### config.mk
export PLATFORM = asap7
export DESIGN_NAME = rf_seq_ctrl_flat
export DESIGN_NICKNAME = d
export VERILOG_FILES = /design/src/rtl/rf_seq_ctrl_if.sv /design/src/rtl/rf_seq_ctrl.sv /design/src/flat_wrapper.sv
export SDC_FILE = /design/constraint.sdc
export NUM_CORES = 1
export LEC_CHECK = 0
export BUFFER_PORTS_ARGS = -buffer_cell BUFx3_ASAP7_75t_R
export CAP_MARGIN = 20
export CORE_ASPECT_RATIO = 0.5
export CORE_MARGIN = 0.5
export CORE_UTILIZATION = 48
export CORNER = TC
export CTS_CLUSTER_DIAMETER = 40
export DETAILED_ROUTE_END_ITERATION = 7
export PLACE_DENSITY = 0.76
export SLEW_MARGIN = 10
export SYNTH_ARGS = -nofsm -noshare
export SYNTH_HDL_FRONTEND = slang
export SYNTH_SLANG_ARGS = --single-unit
### constraint.sdc
# times in ps, capacitances in fF
create_clock -name clk -period 270 [get_ports clk]
set_input_delay 54 -clock clk [delete_from_list [all_inputs] [get_ports clk]]
set_output_delay 54 -clock clk [all_outputs]
set_load 2 [all_outputs]
### src/rtl/rf_seq_ctrl_if.sv
// rf_seq_ctrl_if: instruction/data memory handshake bus between the sequencer and memories
interface rf_seq_ctrl_if #(parameter int PC_W = 8);
  logic [15:0]     imem_rdata;
  logic            imem_valid;
  logic            dmem_valid;
  logic            imem_req;
  logic [PC_W-1:0] pc;
  logic            dmem_req;
  logic            dmem_we;
  modport master(input imem_rdata, imem_valid, dmem_valid, output imem_req, pc, dmem_req, dmem_we);
  modport slave(output imem_rdata, imem_valid, dmem_valid, input imem_req, pc, dmem_req, dmem_we);
endinterface

### src/rtl/rf_seq_ctrl.sv
// rf_seq_ctrl: multicycle fetch/decode/exec/mem/wb control FSM driving the 16x16 register file
module rf_seq_ctrl #(
  parameter int PC_W        = 8,
  parameter int MEM_TIMEOUT = 15
) (
  input  logic        clk,
  input  logic        reset,
  rf_seq_ctrl_if.master bus,
  output logic [3:0]  rf_read_add1,
  output logic [3:0]  rf_read_add2,
  output logic [3:0]  rf_write_add,
  output logic        rf_write_en,
  output logic        immediateC,
  output logic [2:0]  alu_op,
  output logic        wb_sel,
  output logic        halted,
  output logic        bus_err,
  output logic        illegal
);
  typedef enum logic [2:0] {FETCH, DECODE, EXEC, MEM, WB, HALT} state_t;
  state_t st, nx;
  logic [15:0] ir;
  logic [PC_W-1:0] pc_q;
  logic [7:0] cnt;
  logic [3:0] op;
  logic waiting, got, tmo, done, act;
  assign op = ir[15:12];
  always_comb begin
    waiting = st == FETCH || st == MEM;
    got     = st == FETCH ? bus.imem_valid : bus.dmem_valid;
    tmo     = waiting && !got && cnt == 8'(MEM_TIMEOUT - 1);
    illegal = st == DECODE && op inside {[4'hA:4'hE]};
    nx      = st;
    done    = 1'b0;
    case (st)
      FETCH:  nx = got ? DECODE : tmo ? HALT : FETCH;
      DECODE: begin
        done = op == 4'h0 || illegal;
        nx   = done ? FETCH : op == 4'hF ? HALT : EXEC;
      end
      EXEC:   nx = op inside {4'h8, 4'h9} ? MEM : WB;
      MEM: begin
        done = got && op == 4'h9;
        nx   = got ? (op == 4'h9 ? FETCH : WB) : tmo ? HALT : MEM;
      end
      WB: begin
        done = 1'b1;
        nx   = FETCH;
      end
      default: nx = HALT;
    endcase
  end
  always_ff @(posedge clk) begin
    if (!reset) begin
      st      <= FETCH;
      pc_q    <= '0;
      ir      <= '0;
      cnt     <= '0;
      bus_err <= 1'b0;
    end else begin
      st      <= nx;
      bus_err <= tmo;
      cnt     <= waiting && !got ? cnt + 8'd1 : 8'd0;
      if (done) pc_q <= pc_q + PC_W'(1);
      if (st == FETCH && got) ir <= bus.imem_rdata;
    end
  end
  // Register-file fields are held for the whole instruction so the negedge write sees stable inputs
  always_comb begin
    act          = st inside {DECODE, EXEC, MEM, WB};
    bus.imem_req = reset && st == FETCH;
    bus.pc       = pc_q;
    bus.dmem_req = st == MEM;
    bus.dmem_we  = st == MEM && op == 4'h9;
    rf_read_add1 = act ? ir[7:4] : 4'h0;
    rf_read_add2 = act ? ir[3:0] : 4'h0;
    rf_write_add = act ? ir[11:8] : 4'h0;
    rf_write_en  = st == WB;
    wb_sel       = st == WB && op == 4'h8;
    immediateC   = act && op inside {[4'h5:4'h7]};
    alu_op       = !act ? 3'd0 : (op == 4'h2 || op == 4'h6) ? 3'd1 : op == 4'h3 ? 3'd2 :
                   op == 4'h4 ? 3'd3 : op == 4'h7 ? 3'd4 : 3'd0;
    halted       = st == HALT;
  end
endmodule

### src/flat_wrapper.sv
// flat-port wrapper written by rule: the top's interface ports become plain ports
module rf_seq_ctrl_flat 
#(
  parameter int PC_W        = 8,
  parameter int MEM_TIMEOUT = 15
)
  (clk, reset, rf_read_add1, rf_read_add2, rf_write_add, rf_write_en, immediateC, alu_op, wb_sel, halted, bus_err, illegal, bus_imem_rdata, bus_imem_valid, bus_dmem_valid, bus_imem_req, bus_pc, bus_dmem_req, bus_dmem_we);
  rf_seq_ctrl_if #(.PC_W(PC_W)) bus_i ();
  input  logic clk;
  input  logic reset;
  output logic [3:0] rf_read_add1;
  output logic [3:0] rf_read_add2;
  output logic [3:0] rf_write_add;
  output logic rf_write_en;
  output logic immediateC;
  output logic [2:0] alu_op;
  output logic wb_sel;
  output logic halted;
  output logic bus_err;
  output logic illegal;
  input wire logic [$bits(bus_i.imem_rdata)-1:0] bus_imem_rdata;
  input wire logic [$bits(bus_i.imem_valid)-1:0] bus_imem_valid;
  input wire logic [$bits(bus_i.dmem_valid)-1:0] bus_dmem_valid;
  output wire logic [$bits(bus_i.imem_req)-1:0] bus_imem_req;
  output wire logic [$bits(bus_i.pc)-1:0] bus_pc;
  output wire logic [$bits(bus_i.dmem_req)-1:0] bus_dmem_req;
  output wire logic [$bits(bus_i.dmem_we)-1:0] bus_dmem_we;
  assign bus_i.imem_rdata = bus_imem_rdata;
  assign bus_i.imem_valid = bus_imem_valid;
  assign bus_i.dmem_valid = bus_dmem_valid;
  assign bus_imem_req = bus_i.imem_req;
  assign bus_pc = bus_i.pc;
  assign bus_dmem_req = bus_i.dmem_req;
  assign bus_dmem_we = bus_i.dmem_we;
  rf_seq_ctrl #(.PC_W(PC_W), .MEM_TIMEOUT(MEM_TIMEOUT)) u_core (.clk(clk), .reset(reset), .bus(bus_i), .rf_read_add1(rf_read_add1), .rf_read_add2(rf_read_add2), .rf_write_add(rf_write_add), .rf_write_en(rf_write_en), .immediateC(immediateC), .alu_op(alu_op), .wb_sel(wb_sel), .halted(halted), .bus_err(bus_err), .illegal(illegal));
endmodule
==> flow_summary.json <==
{
  "vias": 2234,
  "initial_core_util_pct": 50.5,
  "final.setup.tns_ps": -447,
  "outcome": "complete, but fails checks",
  "grt_pass1_vias": 2155,
  "coreArea_um2": 54.9,
  "die_w_um": 11.7,
  "maxCapViolCount": 0,
  "cts_tree": "built",
  "syn_area_per_cell_um2": 0.126,
  "drt_iter0_drc": 59,
  "violations": "setup timing",
  "avgRoutedWirePerCell_um": 1.59,
  "setup_ws_ps": -29.6,
  "critPathMaxStageDelay_ps": 59,
  "dieArea_um2": 74.8,
  "root_buffer": "BUFx4",
  "area_growth_pct": 30.5,
  "num_rows": 19,
  "crit_buf_inv": 2,
  "critPathKind": "flip-flop to output port",
  "cp.required_ps": 216,
  "die_h_um": 6.37,
  "place_area_um2": 33.3,
  "vias_per_cell": 6.79,
  "cp-startpoint": "u_core.st[1]",
  "htreeDepth": 2,
  "drtPass1Iterations": 3,
  "setup_viol": 24,
  "grt.total_usage_pct": 8.82,
  "hp-class": "input pin to flip-flop",
  "clkPwrFrac_pct": 33.4,
  "p_int_mw": 0.315,
  "max-vdd-ir-drop_uv": 7460,
  "power.switching_mw": 0.117,
  "synth.most_common_cell": "DFFHQNx1",
  "yosysSeqAreaShare_pct": 37.9,
  "synth_nets": 240,
  "synth_area_leaders": "DFFHQNx1, OA211x2, AND3x1",
  "critPathLaunchType": "flip-flop",
  "synth-seq-cells": 36,
  "max_freq_ghz": 3.34,
  "p_per_area_nw_per_um2": 11900,
  "p_seq_share_pct": 41.5,
  "sw_frac_of_total_pct": 27.0,
  "combinationalPowerShare_pct": 25.1,
  "cpLargestDelayFamily": "simple AND/OR/NAND/NOR gates",
  "nets": 310,
  "worstSkewPairLatency_ps": 56,
  "gp_congestion": 0.552,
  "m4_length_um": 52,
  "max_slew_margin_pct": 79.2,
  "ys_types": 35,
  "fin_area_um2": 36.2,
  "leakage_nw": 38.0,
  "m3_length_um": 247,
  "port_buffers": 51,
  "rsz0062_at_grt": "yes",
  "io-pin-count": 52,
  "dpl.hpwl_um": 372,
  "mappedNetlistArea_um2": 27.7,
  "cts_buffers": 5,
  "hold_viol": 0,
  "synth_top_area_share_pct": 37.9,
  "async_flop_share_pct": 0,
  "grt_pass1_wl_um": 872,
  "diodes": 0,
  "overflow": 0,
  "r2r-start": "u_core.st[0]",
  "worstMarginPinSlew_ps": 66.7,
  "slew_viol_final": 0,
  "clk_pin_slew_ps": 24,
  "cts.sinks": 36,
  "postRouteAntennaNets": 0,
  "yosysTopAreaCell": "DFFHQNx1",
  "synthTopCellsByCount": "DFFHQNx1, INVx1, OA211x2, AND3x1, NAND2x1",
  "synth_warnings": 1,
  "critical_path.max_fanout": 3,
  "drc": 0,
  "crit_arrival_ps": 246,
  "wl_m2_um": 198,
  "min_from": "bus_imem_rdata[7]",
  "synthCells": 220,
  "period_share_pct": 111,
  "fin_crit_ps": 300,
  "cp_cell_sequence": "AND2x4 > XNOR2x2 > OR5x1 > INVx1 > BUFx3",
  "clock_skew_ps": 3.42,
  "hold_buffers": 0,
  "clk_path_buf_depth": 2,
  "grt_max_degree": 32,
  "wl_um": 523,
  "synth_ff_type": "DFFHQNx1",
  "cp_slowest_cell": "DFFHQNx1",
  "drive_gt1_share_pct": 49.8,
  "cp-end-kind": "output port"
}
==> sequential cells by signal, summed over array words and instances (netlist names) <==
name	flops
u_core.ir	16
u_core.bus.pc	8
u_core.bus_err	1
u_core.st	3
u_core.cnt	8
==> power by group through the flow <==
| stage | combinational [mW] | clock [mW] | sequential, mW |
|---|---|---|---|
| floorplan | 0.0746 | 0 | 0.185 |
| global placement | 0.0947 | 0 | 0.187 |
| detailed placement | 0.0955 | 0 | 0.187 |
| CTS | 0.103 | 0.145 | 0.179 |
| global route | 0.113 | 0.150 | 0.179 |
| finish | 0.108 | 0.144 | 0.179 |
==> routing by layer <==
metal  vias to the layer above  global-route usage, %  part of all wire (%)
M7                           -                      0                     0
M6                           0                      0                     0
M5                           0                   3.33                   4.6
M4                          42                   3.57                   9.9
M1                         885                      -                     -
M2                        1165                   19.5                    38
M3                         142                   17.0                    47
==> cell families (layout without fill, tap and decap cells) <==
logic type	Yosys count	count (layout)	share of synthesized area [%]
XOR/XNOR	5	5	2.95
AO/OA/AOI/OAI	45	45	18.6
flip-flops	36	36	37.9
AND/OR/NAND/NOR	94	94	31.4
buffers and inverters	40	111	9.16
==> repair_timing <==
action / 4_1_cts / 5_1_grt
setup endpoints to repair: 20 / 19
pin swaps: 4 / 15
resized for setup: 11 / 6
setup buffers: 5 / 7
==> placed cells by master, fill, tap and decap left out, types with 2 or more instances in the layout <==
| cell | netlist | routed |
|---|---|---|
| AND2x2 | 6 | 5 |
| AND3x1 | 19 | 18 |
| AND3x4 | 0 | 2 |
| AND4x1 | 5 | 5 |
| AO21x1 | 6 | 6 |
| BUFx3 | 2 | 70 |
| BUFx4 | 0 | 5 |
| BUFx6f | 2 | 7 |
| DFFHQNx1 | 36 | 34 |
| DFFHQNx2 | 0 | 2 |
| INVx1 | 25 | 22 |
| INVx2 | 1 | 3 |
| INVx3 | 0 | 2 |
| NAND2x1 | 19 | 19 |
| NOR2x1 | 16 | 16 |
| NOR3x1 | 2 | 2 |
| OA211x2 | 22 | 22 |
| OA21x2 | 6 | 6 |
| OAI21x1 | 5 | 5 |
| OR2x2 | 9 | 9 |
| OR3x1 | 10 | 10 |
| OR4x1 | 2 | 2 |
| XNOR2x2 | 2 | 2 |
| XOR2x2 | 2 | 2 |
==> final timing paths <==
kind | end | slack [ps] | cells past startpoint
worst max-delay path | alu_op[2] | -30 | 5
worst min-delay path | u_core.ir[7] | 25 | 2
worst max register to register | u_core.bus.pc[0] | -7 | 8
worst min register to register | u_core.cnt[6] | 69 | 2
==> per-stage QoR <==
stage	total power [mW]	cells	hold WS (ps)	setup WS, ps	util (%)
after global routing	0.442	329	22.3	-35.9	65.9
after detailed placement	0.283	310	68.6	10.2	60.7
after CTS	0.427	322	25.0	-30.0	64.3
final	0.431	329	25.4	-29.6	65.9
after global placement	0.282	310	68.6	13.5	60.7
after floorplan	0.260	220	66.2	3.18	-
==> area by class of cell <==
class                      count  area [um2]
sequential                    36        10.5
multi-input combinational    144        14.9
fill                         281        18.7
clock buffer                   7        1.15
tap                           38        1.11
clock inverter                 1      0.0729
inverter                      26        1.21
timing repair buffer          77        7.14
Note: power is estimated with default switching activity, not from simulation.
